$ cat config.mk
export PLATFORM = ihp-sg13g2
export DESIGN_NAME = accum_sched
export DESIGN_NICKNAME = d
export VERILOG_FILES = /design/src/rtl/accum_sched_pkg.sv /design/src/rtl/accumulator.sv /design/src/rtl/accum_sched.sv
export SDC_FILE = /design/constraint.sdc
export NUM_CORES = 1
export LEC_CHECK = 0
export ABC_AREA = 1
export BUFFER_PORTS_ARGS = -buffer_cell sg13g2_buf_2
export CAP_MARGIN = 20
export CELL_PAD_IN_SITES_DETAIL_PLACEMENT = 1
export CELL_PAD_IN_SITES_GLOBAL_PLACEMENT = 1
export CORE_AREA = 20 20 167 170
export CTS_CLUSTER_DIAMETER = 50
export DETAILED_ROUTE_END_ITERATION = 10
export DIE_AREA = 0 0 187 190
export PLACE_DENSITY = 0.77
export SYNTH_ARGS = -nofsm -noshare
export SYNTH_HDL_FRONTEND = slang
export SYNTH_SLANG_ARGS = --single-unit
export TNS_END_PERCENT = 100
$ cat constraint.sdc
create_clock -name clk -period 2.3 [get_ports clk]
set_input_delay 0.23 -clock clk [delete_from_list [all_inputs] [get_ports clk]]
set_output_delay 0.23 -clock clk [all_outputs]
set_load 0.01 [all_outputs]
$ cat src/rtl/accum_sched_pkg.sv
// Shared formats, FSM encoding and the round-robin pick used by accum_sched.
package accum_sched_pkg;

  localparam int IN_W   = 16;
  localparam int ACC_W  = 20;
  localparam int FRAC_W = 12;

  typedef enum logic [1:0] {IDLE, CLEAR, RUN, DONE} state_t;

  // First set bit of req at or after ptr, wrapping modulo n (n <= 8).
  function automatic logic [2:0] rr_pick(input logic [7:0] req, input logic [2:0] ptr,
                                         input int n);
    logic [2:0] pick;
    logic       found;
    int         idx;
    pick  = '0;
    found = 1'b0;
    for (int i = 0; i < 8; i++) begin
      idx = (int'(ptr) + i) % n;
      if (i < n && !found && req[idx[2:0]]) begin
        pick  = idx[2:0];
        found = 1'b1;
      end
    end
    return pick;
  endfunction

endpackage

$ cat src/rtl/accumulator.sv
// Q8.12 running sum of sign-extended Q4.12 samples, wrapping modulo 2^ACC_W.
module accumulator
  import accum_sched_pkg::*;
(
  input  logic             clk,
  input  logic             reset,
  input  logic             data_en,
  input  logic [IN_W-1:0]  data_in,
  output logic [ACC_W-1:0] acc
);

  always_ff @(posedge clk) begin
    if (reset) begin
      acc <= '0;
    end else if (data_en) begin
      acc <= acc + {{(ACC_W-IN_W){data_in[IN_W-1]}}, data_in};
    end
  end

endmodule

$ cat src/rtl/accum_sched.sv
// Round-robin owner of one shared accumulator: grant, clear, stream a burst, hand back the sum.
// Handshakes: a transfer happens on a rising edge where valid and ready are both 1; valid,
// once raised, holds with stable payload until that edge.
module accum_sched
  import accum_sched_pkg::*;
#(
  parameter int N_REQ = 4,
  parameter int LEN_W = 8
) (
  input  logic                       clk,
  input  logic                       reset,
  input  logic [N_REQ-1:0]           req,
  input  logic [N_REQ*LEN_W-1:0]     req_len,
  input  logic [N_REQ*16-1:0]        in_data,
  input  logic [N_REQ-1:0]           in_valid,
  output logic [N_REQ-1:0]           in_ready,
  output logic [N_REQ-1:0]           grant,
  output logic [19:0]                res_data,
  output logic [$clog2(N_REQ)-1:0]   res_id,
  output logic                       res_ovf,
  output logic                       res_valid,
  input  logic                       res_ready,
  output logic                       busy
);

  localparam int ID_W = $clog2(N_REQ);

  state_t           state;
  logic [ID_W-1:0]  id, ptr, pick, id_next;
  logic [LEN_W-1:0] len, cnt;
  logic             ovf_flag;
  logic [IN_W-1:0]  sample;
  logic [ACC_W-1:0] acc, ext, sum;
  logic             hs, ovf_now, last;

  assign pick    = ID_W'(rr_pick(8'(req), 3'(ptr), N_REQ));
  assign id_next = (id == ID_W'(N_REQ-1)) ? '0 : id + ID_W'(1);
  assign sample  = in_data[id*IN_W +: IN_W];
  assign hs      = (state == RUN) && in_valid[id];
  assign last    = (cnt == len - LEN_W'(1));

  // Overflow is judged on the same operands the accumulator is about to add.
  assign ext     = {{(ACC_W-IN_W){sample[IN_W-1]}}, sample};
  assign sum     = acc + ext;
  assign ovf_now = (acc[ACC_W-1] == ext[ACC_W-1]) && (sum[ACC_W-1] != acc[ACC_W-1]);

  always_comb begin
    in_ready = '0;
    if (state == RUN) in_ready[id] = 1'b1;
  end

  assign res_data = acc;
  assign res_id   = id;
  assign res_ovf  = ovf_flag;

  accumulator u_acc (
    .clk     (clk),
    .reset   (reset | (state == CLEAR)),
    .data_en (hs),
    .data_in (sample),
    .acc     (acc)
  );

  always_ff @(posedge clk) begin
    if (reset) begin
      state     <= IDLE;
      id        <= '0;
      ptr       <= '0;
      len       <= '0;
      cnt       <= '0;
      ovf_flag  <= 1'b0;
      grant     <= '0;
      res_valid <= 1'b0;
      busy      <= 1'b0;
    end else begin
      case (state)
        IDLE: begin
          if (|req) begin
            id    <= pick;
            len   <= req_len[pick*LEN_W +: LEN_W];
            grant <= N_REQ'(1) << pick;
            busy  <= 1'b1;
            state <= CLEAR;
          end
        end
        CLEAR: begin
          cnt      <= '0;
          ovf_flag <= 1'b0;
          if (len != '0) begin
            state <= RUN;
          end else begin
            state     <= DONE;
            res_valid <= 1'b1;
          end
        end
        RUN: begin
          if (hs) begin
            cnt      <= cnt + LEN_W'(1);
            ovf_flag <= ovf_flag | ovf_now;
            if (last) begin
              state     <= DONE;
              res_valid <= 1'b1;
            end
          end
        end
        DONE: begin
          if (res_ready) begin
            state     <= IDLE;
            grant     <= '0;
            busy      <= 1'b0;
            res_valid <= 1'b0;
            ptr       <= id_next;
          end
        end
        default: state <= IDLE;
      endcase
    end
  end

endmodule

==> results of run 1 <==
-- path summary, 6_finish.rpt --
path                           endpoint  cells after the start              startpoint
min reg2reg         cnt[7]$_SDFFE_PP0P_                      1     cnt[7]$_SDFFE_PP0P_
max          u_acc.acc[16]$_SDFFE_PP0P_                     25  res_id[1]$_SDFFE_PP0P_
max reg2reg  u_acc.acc[16]$_SDFFE_PP0P_                     25  res_id[1]$_SDFFE_PP0P_
min                 len[4]$_SDFFE_PP0P_                      2                   reset
-- logic make-up after synthesis --
logic type / Yosys count / synth area share
AND/OR/NAND/NOR: 217 / 0.268
AO/OA/AOI/OAI: 152 / 0.222
buffers and inverters: 84 / 0.0804
flip-flops: 49 / 0.354
XOR/XNOR: 35 / 0.0748
other: 1 / 0.00107
-- registers in the layout (all words and copies together), names as in the netlist --
signal and count:
u_acc.acc 20, cnt 8, len 8, grant 4
ptr 2, res_id 2, state 2, busy 1
res_ovf 1, res_valid 1
-- cell usage after synthesis, drive strengths merged --
cell | n | area (sq um)
and3 | 4 | 50.8
nand2b | 10 | 90.7
dfrbpq | 49 | 2400
a22oi | 31 | 336
and2 | 10 | 90.7
nor2 | 54 | 399
nor4 | 2 | 21.8
xnor2 | 25 | 363
inv | 60 | 337
nor3 | 10 | 90.7
a21o | 5 | 63.5
a21oi | 56 | 513
o21ai | 51 | 463
tiehi | 1 | 7.26
nand3 | 14 | 127
buf | 24 | 209
xor2 | 10 | 145
nor2b | 20 | 185
nand4 | 3 | 32.7
a221oi | 9 | 131
nand2 | 88 | 708
nand3b | 2 | 25.4
-- metal layers --
| layer | track usage | wire length (um) | vias to the layer above | part of all wire |
|---|---|---|---|---|
| Metal4 | 0 | 416 | 0 | 0.021 |
| Metal2 | 0.183 | 10700 | 1892 | 0.54 |
| Metal1 | - | - | 2276 | - |
| Metal5 | 0 | 0 | - | 0 |
| Metal3 | 0.113 | 8600 | 60 | 0.44 |
-- where the power goes --
group          internal [uW]  switching, uW  total, uW
Sequential              1290           65.1       1360
Combinational            434            611       1050
Clock                    298            242        541
-- metrics by stage --
| stage | std cells | util | hold slack, ns |
|---|---|---|---|
| 2_1_floorplan | 586 | - | 0.278 |
| 3_3_place_gp | 727 | 0.399 | 0.299 |
| 3_5_place_dp | 727 | 0.399 | 0.300 |
| 4_1_cts | 765 | 0.419 | 0.211 |
| 5_1_grt | 785 | 0.429 | 0.222 |
| 6_report | 785 | 0.429 | 0.219 |
-- area by class of cell --
cell class | instances | area share
clock buffer | 9 | 0.0236
clock inverter | 7 | 0.00423
inverter | 60 | 0.0382
multi-input combinational | 404 | 0.431
sequential | 49 | 0.267
tie | 49 | 0.0395
timing repair buffer | 207 | 0.197
-- worst max-delay path, cell delays in order (launching register included) --
cell	delay [ns]
dfrbpq_2	0.25
nand2_2	0.10
nor2b_1	0.10
nor2_2	0.06
nand2_2	0.04
nand2_2	0.06
o21ai_1	0.15
buf_1	0.12
nand2_2	0.05
nand2_2	0.04
nand2_2	0.05
nand3_1	0.06
nand3_1	0.11
nand2_2	0.06
nand3_1	0.08
nand2_2	0.05
nand2_2	0.05
nand2_2	0.04
buf_1	0.08
o21ai_1	0.08
o21ai_1	0.13
nand2_2	0.08
o21ai_1	0.11
nand2_1	0.08
xnor2_1	0.10
a21oi_1	0.07
-- cells in the final DEF (no fill, tap or decap), drive strengths merged, types with 10 or more instances in the layout --
cell | synthesis | routed
nand3 | 14 | 14
inv | 60 | 67
nor3 | 10 | 10
nand2b | 10 | 10
nor2 | 54 | 54
buf | 24 | 216
nand2 | 88 | 88
xor2 | 10 | 10
o21ai | 51 | 51
xnor2 | 25 | 25
dfrbpq | 49 | 49
a21oi | 56 | 56
a22oi | 31 | 31
and2 | 10 | 10
tiehi | 1 | 49
nor2b | 20 | 20
-- repair_timing --
item,CTS,global route
pin swaps,1,12
endpoints found under the setup margin,2,7
resized for setup,1,16
setup buffers,22,23
==> metrics, run 1 <==
Post-DP HPWL 15900 um; Placer Congestion 0.599; port buffer count roughly 140; Worst Setup Start Kind flip-flop; Max Clock Skew 0.00402 ns; largest net degree at the start of global routing 9; fin crit period around 2.3 ns; Synth Area per Inst 12.6 sq um; fin area 9010 sq um; Slew HR 0.850; die area ~36000 sq um; critical path class reg -> reg; drt first pass iters 4; violated checks setup timing; CTS buffer count 9; pwr/cell area 327 nW/um^2; hold-fix buffers at CTS 0; WL final 19700 um; Crit. End Element flip-flop; # setup viols final 2; gr ovfl total 0; Iteration-0 DRC Markers between 150 and 200; Worst EP required 2.35 ns; fraction of layout cells with a size suffix above 1 0.245; Design Power 2940 uW; Final Cycle Share 1.01; first-pass GRT wire length 29700 um; wire length per cell roughly 25 um; Yosys reg bits 49; initial antenna violation count 0; post-DR vias/cell 5.39; Filler cells approximately 1.7k; distinct cell type count after synthesis 30; vias in the first global route between 4k and 5k; Ports 140; buffer levels on the longest clock path 2; outcome complete, but fails checks; Worst-Skew Late Latency 0.18 ns; critical-path maximum fanout 8; Seq. cell area 2400 sq um; Core Area 21000 sq um; placed cell area 8400 sq um; Worst VDD drop 4000 uV; Total Routing Usage GR 0.0723; Worst Max-Slew Pin Slew 0.377 ns; root buf cell buf_8; Post-Place Worst Slack -0.0625 ns; Clock transition at path regs 0.03 ns; fmax 432 MHz; DRC errors left 0; Die Span Y 190 um; Max Cap Viol 0; number of core rows 38; YS warnings 1; Post-Syn Instances 538; Tap Count 0; multi-input combinational cell area 3880 sq um; Mapped Area 6790 sq um; ant diodes 0; Final Hold Violating Endpoints 0; Initial Util 0.323; PnR worst setup slack -0.0138 ns; setup slack, reg-to-reg -0.01 ns; htree depth 3; Worst Path Arrival approximately 2.4 ns; Vias 4228; Layout Nets ~890; fin. max-slew vios 0; Min-Delay Path Class in -> reg; Die W 187 um; TritonCTS clock tree done; RSZ-0062 raised after global routing yes; setup TNS -0.0261 ns; max-fanout violation count 0; Leak 0.703 uW; area grow syn2layout 32.7%; Clock Sinks 49; Routed Antenna Nets 0; Seq/Total Area, Yosys 0.354
No activity file was read; power rests on OpenSTA's default activity.
==> run 2: changes to the inputs <==
--- a/config.mk
+++ b/config.mk
@@ -15,6 +15,7 @@
 export DETAILED_ROUTE_END_ITERATION = 10
 export DIE_AREA = 0 0 187 190
 export PLACE_DENSITY = 0.77
+export REMOVE_ABC_BUFFERS = 1
 export SYNTH_ARGS = -nofsm -noshare
 export SYNTH_HDL_FRONTEND = slang
 export SYNTH_SLANG_ARGS = --single-unit
==> run 2 against run 1 <==
Maximum frequency rose by 5.7%. Total power down 0.64%. Highest routed layer unchanged. Combinational power barely moved. Clock skew down 0.0013 ns. Worst setup slack gained 0.12 ns. Wire length down 4.0%. Cell area shrank 0.97%. Core utilization decreased by 0.41 points. Clock power shrank 0.9%. Die area unchanged. The run now ends clean.
==> metrics, run 2 (synthesis results as in run 1) <==
Worst Path Arrival 2.25 ns; Leak 0.715 uW; fmax approximately 460 MHz; hold-critical path depth 3; Crit path top cell by count nand2_2; wire length per cell 24.6 um; max reg flops 20; largest net degree at the start of global routing 9; Design Power between 2000 and 3000 uW; die area 35500 sq um; worst reg-to-reg path cell count 30; critical path class reg -> reg; TritonCTS clock tree done; Metal3 wire len 9180 um; Die Span Y 190 um; Crit-path slowest cell dfrbpq_2; worst r2r src res_id[0]$_SDFFE_PP0P_; Worst-Skew Late Latency 0.18 ns; CTS buffer count 9; Worst VDD drop 5770 uV; Core Area 21000 sq um; initial antenna violation count 0; Total Routing Usage GR 0.0684; Top delay family on crit path simple AND/OR/NAND/NOR gates; Critical Path Max Stage Delay between 0.2 and 0.25 ns; WL final 18900 um; Final Hold Violating Endpoints 0; Most flops, register u_acc.acc; Max Cap Viol 0; Tap Count 0; Iteration-0 DRC Markers 169; Placer Congestion approximately 0.57; commonest non-fill, non-tap cell in the layout buf_2; Vias ~4.1k; Min Hold Slack between 0.2 and 0.3 ns; Metal4 WL 405 um; Worst Setup Start Kind flip-flop; WHS Endpoint len[0]$_SDFFE_PP0P_; Worst EP required 2.36 ns; most frequent cells in the layout buf_2, inv_1, nand2_1; Crit. End Element flip-flop; outcome completed; gr ovfl total 0; vias in the first global route 4370; setup slack, reg-to-reg 0.11 ns; length of routed wiring on Metal2 just over 9000 um; fraction of layout cells with a size suffix above 1 0.257; WP depth 30; critical-path maximum fanout 7; port buffer count between 100 and 150; Final Cycle Share 0.952; Slew HR 0.852; Clock Sinks between 40 and 50; first-pass GRT wire length 28200 um; Worst Max-Slew Pin Slew 0.371 ns; Initial Util 0.323; Layout Nets 871; Max Clock Skew around 0.0027 ns; number of core rows 38; area grow syn2layout 31.4%; RSZ-0062 raised after global routing yes; fin crit period 2.19 ns; Ports between 100 and 150; Post-DP HPWL approximately 16000 um; Routed Antenna Nets 0; ant diodes 0; pwr/cell area roughly 330 nW/um^2; htree depth 3; post-DR vias/cell approximately 5.4; Hold Startpoint req_len[8]; reg-to-reg endpoint res_ovf$_SDFFE_PP0P_; max-fanout violation count 0; Clock transition at path regs about 0.03 ns; # setup viols final 0; Die W 187 um; Largest regs u_acc.acc x20, cnt x8, len x8; WP buf/inv 1; drt first pass iters 4; root buf cell buf_8; buffer levels on the longest clock path 2; DRC errors left 0; fin. max-slew vios 0; Min-Delay Path Class in -> reg
-- run 2: cell types whose count changed in the layout (fill, tap and decap cells not counted), sizes merged --
| cell | change |
|---|---|
| buf | -16 |
-- run 2: metal layers --
metal,vias to the layer above,GRT usage,share of wire
Metal5,-,0,0
Metal4,0,0,0.021
Metal1,2244,-,-
Metal2,1811,0.159,0.49
Metal3,67,0.118,0.49
-- run 2: final cells by class --
cell class	instances	area, sq um
Clock buffer	9	212
Timing Repair Buffer	191	1690
Sequential cell	49	2400
Multi-Input combinational cell	404	3890
Inverter	60	337
Clock inverter	7	38.1
Tie cell	49	356
Fill cell	1638	12100
-- run 2: worst max path at each step --
stage | from | to | slack [ns]
2_1_floorplan | res_id[0]$_SDFFE_PP0P_ | res_ovf$_SDFFE_PP0P_ | 0.08
3_3_place_gp | res_id[1]$_SDFFE_PP0P_ | res_ovf$_SDFFE_PP0P_ | 0.06
3_5_place_dp | res_id[1]$_SDFFE_PP0P_ | res_ovf$_SDFFE_PP0P_ | -0.08
4_1_cts | res_id[0]$_SDFFE_PP0P_ | res_ovf$_SDFFE_PP0P_ | 0.02
5_1_grt | res_id[0]$_SDFFE_PP0P_ | res_ovf$_SDFFE_PP0P_ | -0.09
6_report | res_id[0]$_SDFFE_PP0P_ | res_ovf$_SDFFE_PP0P_ | 0.11
-- run 2: repair_timing --
action	CTS	global route
endpoints found under the setup margin	3	14
pin swaps	1	7
hold buffers	0	0
gates resized for setup	2	18
setup buffers	2	22
-- run 2: worst min-delay path, cell delays in order --
cell	delay, ns
buf_2	0.06
a21oi_1	0.08
a21oi_1	0.07
-- run 2: power by group --
group | switching, uW | internal [uW]
registers | 64.9 | 1290
logic | 593 | 439
clock network | 238 | 297
-- run 2: metrics by stage --
stage	setup slack [ns]	instance area [sq um]	setup TNS (ns)	util	instances
finish	0.110	8930	0	0.425	769
CTS	0.0155	8680	0	0.413	747
global route	-0.0945	8930	-0.249	0.425	769
floorplan	0.0766	6930	0	-	562
detailed placement	-0.0768	8410	-0.141	0.400	729
global placement	0.0562	8410	0	0.400	729
==> run 3: changes to the inputs <==
==> constraint.sdc (replaced) <==
create_clock -name clk -period 2.5 [get_ports clk]
set_input_delay 0.25 -clock clk [delete_from_list [all_inputs] [get_ports clk]]
set_output_delay 0.25 -clock clk [all_outputs]
set_load 0.01 [all_outputs]
==> run 3 against run 2 <==
Critical path depth is 2 lower. Combinational power is 13% lower. Total power is 9.7% lower. Hold slack worse by 0.012 ns. Sequential share of layout area is 0.75 points higher. Worst setup slack better by 0.078 ns. Via count is 0.29% higher. Register-to-register slack better by 0.08 ns. Maximum frequency is 5.3% lower. Core utilization is 1.2 points lower. Critical path type unchanged.
==> metrics, run 3 (synthesis results as in run 1) <==
Die W 187 um; port buffer count about 140; number of core rows 38; Worst-Skew Late Latency 0.18 ns; Worst Max-Slew Pin Slew 0.336 ns; drt first pass iters 4; P_sw 806 uW; Filler cells 1636; worst reg-to-reg path cell count 28; wire length per cell 25.0 um; fraction of layout cells with a size suffix above 1 0.242; DRC errors left 0; Ports 140; Vias 4134; placed insts 725; fin. max-slew vios 0; Clock Sinks 49; switching share of power 0.305; worst r2r src res_id[0]$_SDFFE_PP0P_; Worst Setup Start Kind flip-flop; Iteration-0 DRC Markers 144; reg-to-reg endpoint res_ovf$_SDFFE_PP0P_; WL final 18700 um; root buf cell buf_8; critical path class reg -> reg; Final Cycle Share 0.925; Metal3 wire len 9060 um; Cell Count, Final, Fillers Out 748; gr ovfl total 0; WHS Endpoint state[0]$_SDFFE_PP0P_; Placer Congestion 0.574; Core Area 21000 sq um; Metal4 WL between 300 and 400 um; CTS buffer count 9; initial antenna violation count 0; clock network power share 0.187; Worst Path Arrival 2.37 ns; ant diodes 0; Leak ~0.73 uW; area grow syn2layout 27.9%; Min-Delay Path Class in -> reg; Worst EP required 2.56 ns; setup slack, reg-to-reg 0.19 ns; multi-input combinational cell area ~3800 sq um; highest routed layer Metal5; Crit-path slowest cell dfrbpq_2; Slew HR 0.866; Hold Startpoint reset; setup TNS 0 ns; length of routed wiring on Metal2 slightly above 9000 um; post-DR vias/cell 5.53; Seq. cell area 2400 sq um; Largest regs u_acc.acc x20, cnt x8, len x8; Initial Util 0.323; max reg flops 20; htree depth 3; Routed Antenna Nets 0; vias in the first global route 4344; outcome completed; critical-path maximum fanout 8; Total Routing Usage GR 0.0680; Critical Path Max Stage Delay 0.22 ns; Post-DP HPWL 15800 um; Flop pwr share 0.473; die area 35500 sq um; Worst VDD drop 7030 uV; Final Hold Violating Endpoints 0; Crit path top cell by count nand2_2; Die Span Y 190 um; # setup viols final 0; Tap Count 0; fin crit period 2.31 ns; Max Clock Skew 0.00603 ns; largest net degree at the start of global routing 9; Most flops, register u_acc.acc; Crit. End Element flip-flop; fmax 433 MHz; Post-Place Worst Slack 0.0671 ns; TritonCTS clock tree done; Clock transition at path regs 0.03 ns; Max Cap Viol 0; first-pass GRT wire length roughly 28000 um; logic gate share of total power 0.341; most frequent cells in the layout buf_2, nand2_1, inv_1; max-fanout violation count 0; pwr/cell area 304 nW/um^2; hold-critical path depth 2; buffer levels on the longest clock path 2; PnR worst setup slack 0.188 ns; Layout Nets 850; commonest non-fill, non-tap cell in the layout buf_2; Int Pwr 1830 uW
## run 3: changes by cell type in the layout (fill, tap and decap cells not counted), sizes merged
cell	change
buf	-21
## run 3: power groups by stage
stage               combinational (uW)  sequential [uW]  clock, uW
floorplan                          592             1260          0
global placement                   857             1250          0
detailed placement                 891             1260          0
CTS                                896             1250        512
global route                      1010             1260        545
finish                             900             1250        493
## run 3: worst max-delay path by stage
stage          depth (start not counted)                         end  slack (ns)                    from
2_1_floorplan                         28        res_ovf$_SDFFE_PP0P_        0.28  res_id[0]$_SDFFE_PP0P_
3_3_place_gp                          28        res_ovf$_SDFFE_PP0P_        0.21  res_id[0]$_SDFFE_PP0P_
3_5_place_dp                          28        res_ovf$_SDFFE_PP0P_        0.07  res_id[0]$_SDFFE_PP0P_
4_1_cts                               28        res_ovf$_SDFFE_PP0P_        0.05  res_id[0]$_SDFFE_PP0P_
5_1_grt                               28  u_acc.acc[19]$_SDFFE_PP0P_       -0.01  res_id[0]$_SDFFE_PP0P_
6_report                              28        res_ovf$_SDFFE_PP0P_        0.19  res_id[0]$_SDFFE_PP0P_
## run 3: metrics by stage
| step | hold WS [ns] | instance area [sq um] | utilization | total power, uW |
|---|---|---|---|---|
| floorplan | 0.279 | 6930 | - | 1850 |
| global route | 0.274 | 8680 | 0.413 | 2810 |
| global placement | 0.292 | 8380 | 0.398 | 2110 |
| detailed placement | 0.304 | 8380 | 0.398 | 2150 |
| finish | 0.272 | 8680 | 0.413 | 2640 |
| CTS | 0.261 | 8630 | 0.410 | 2660 |
## run 3: layout make-up
cell class	count	area share
clock buffer	9	0.0244
clock inverter	7	0.00439
inverter	60	0.0389
multi-input combinational	404	0.442
sequential	49	0.277
tie	49	0.0410
timing repair buffer	170	0.173
## run 3: per-layer routing
| metal | vias up | global-route usage |
|---|---|---|
| Metal1 | 2189 | - |
| Metal3 | 76 | 0.116 |
| Metal2 | 1867 | 0.159 |
| Metal5 | - | 0 |
| Metal4 | 2 | 0.000869 |
## run 3: timing repair
action,CTS,global route
setup endpoints to repair,0,4
setup buffers,0,7
gates resized for setup,0,3
hold buffers,0,0
## run 3: worst max-delay path, delay by kind of cell (launching register included)
family          cells  cell delay, ns
simple gates       23            1.41
buf+inv             2            0.26
flops               1            0.22
xor+xnor            1            0.16
compound gates      2            0.13
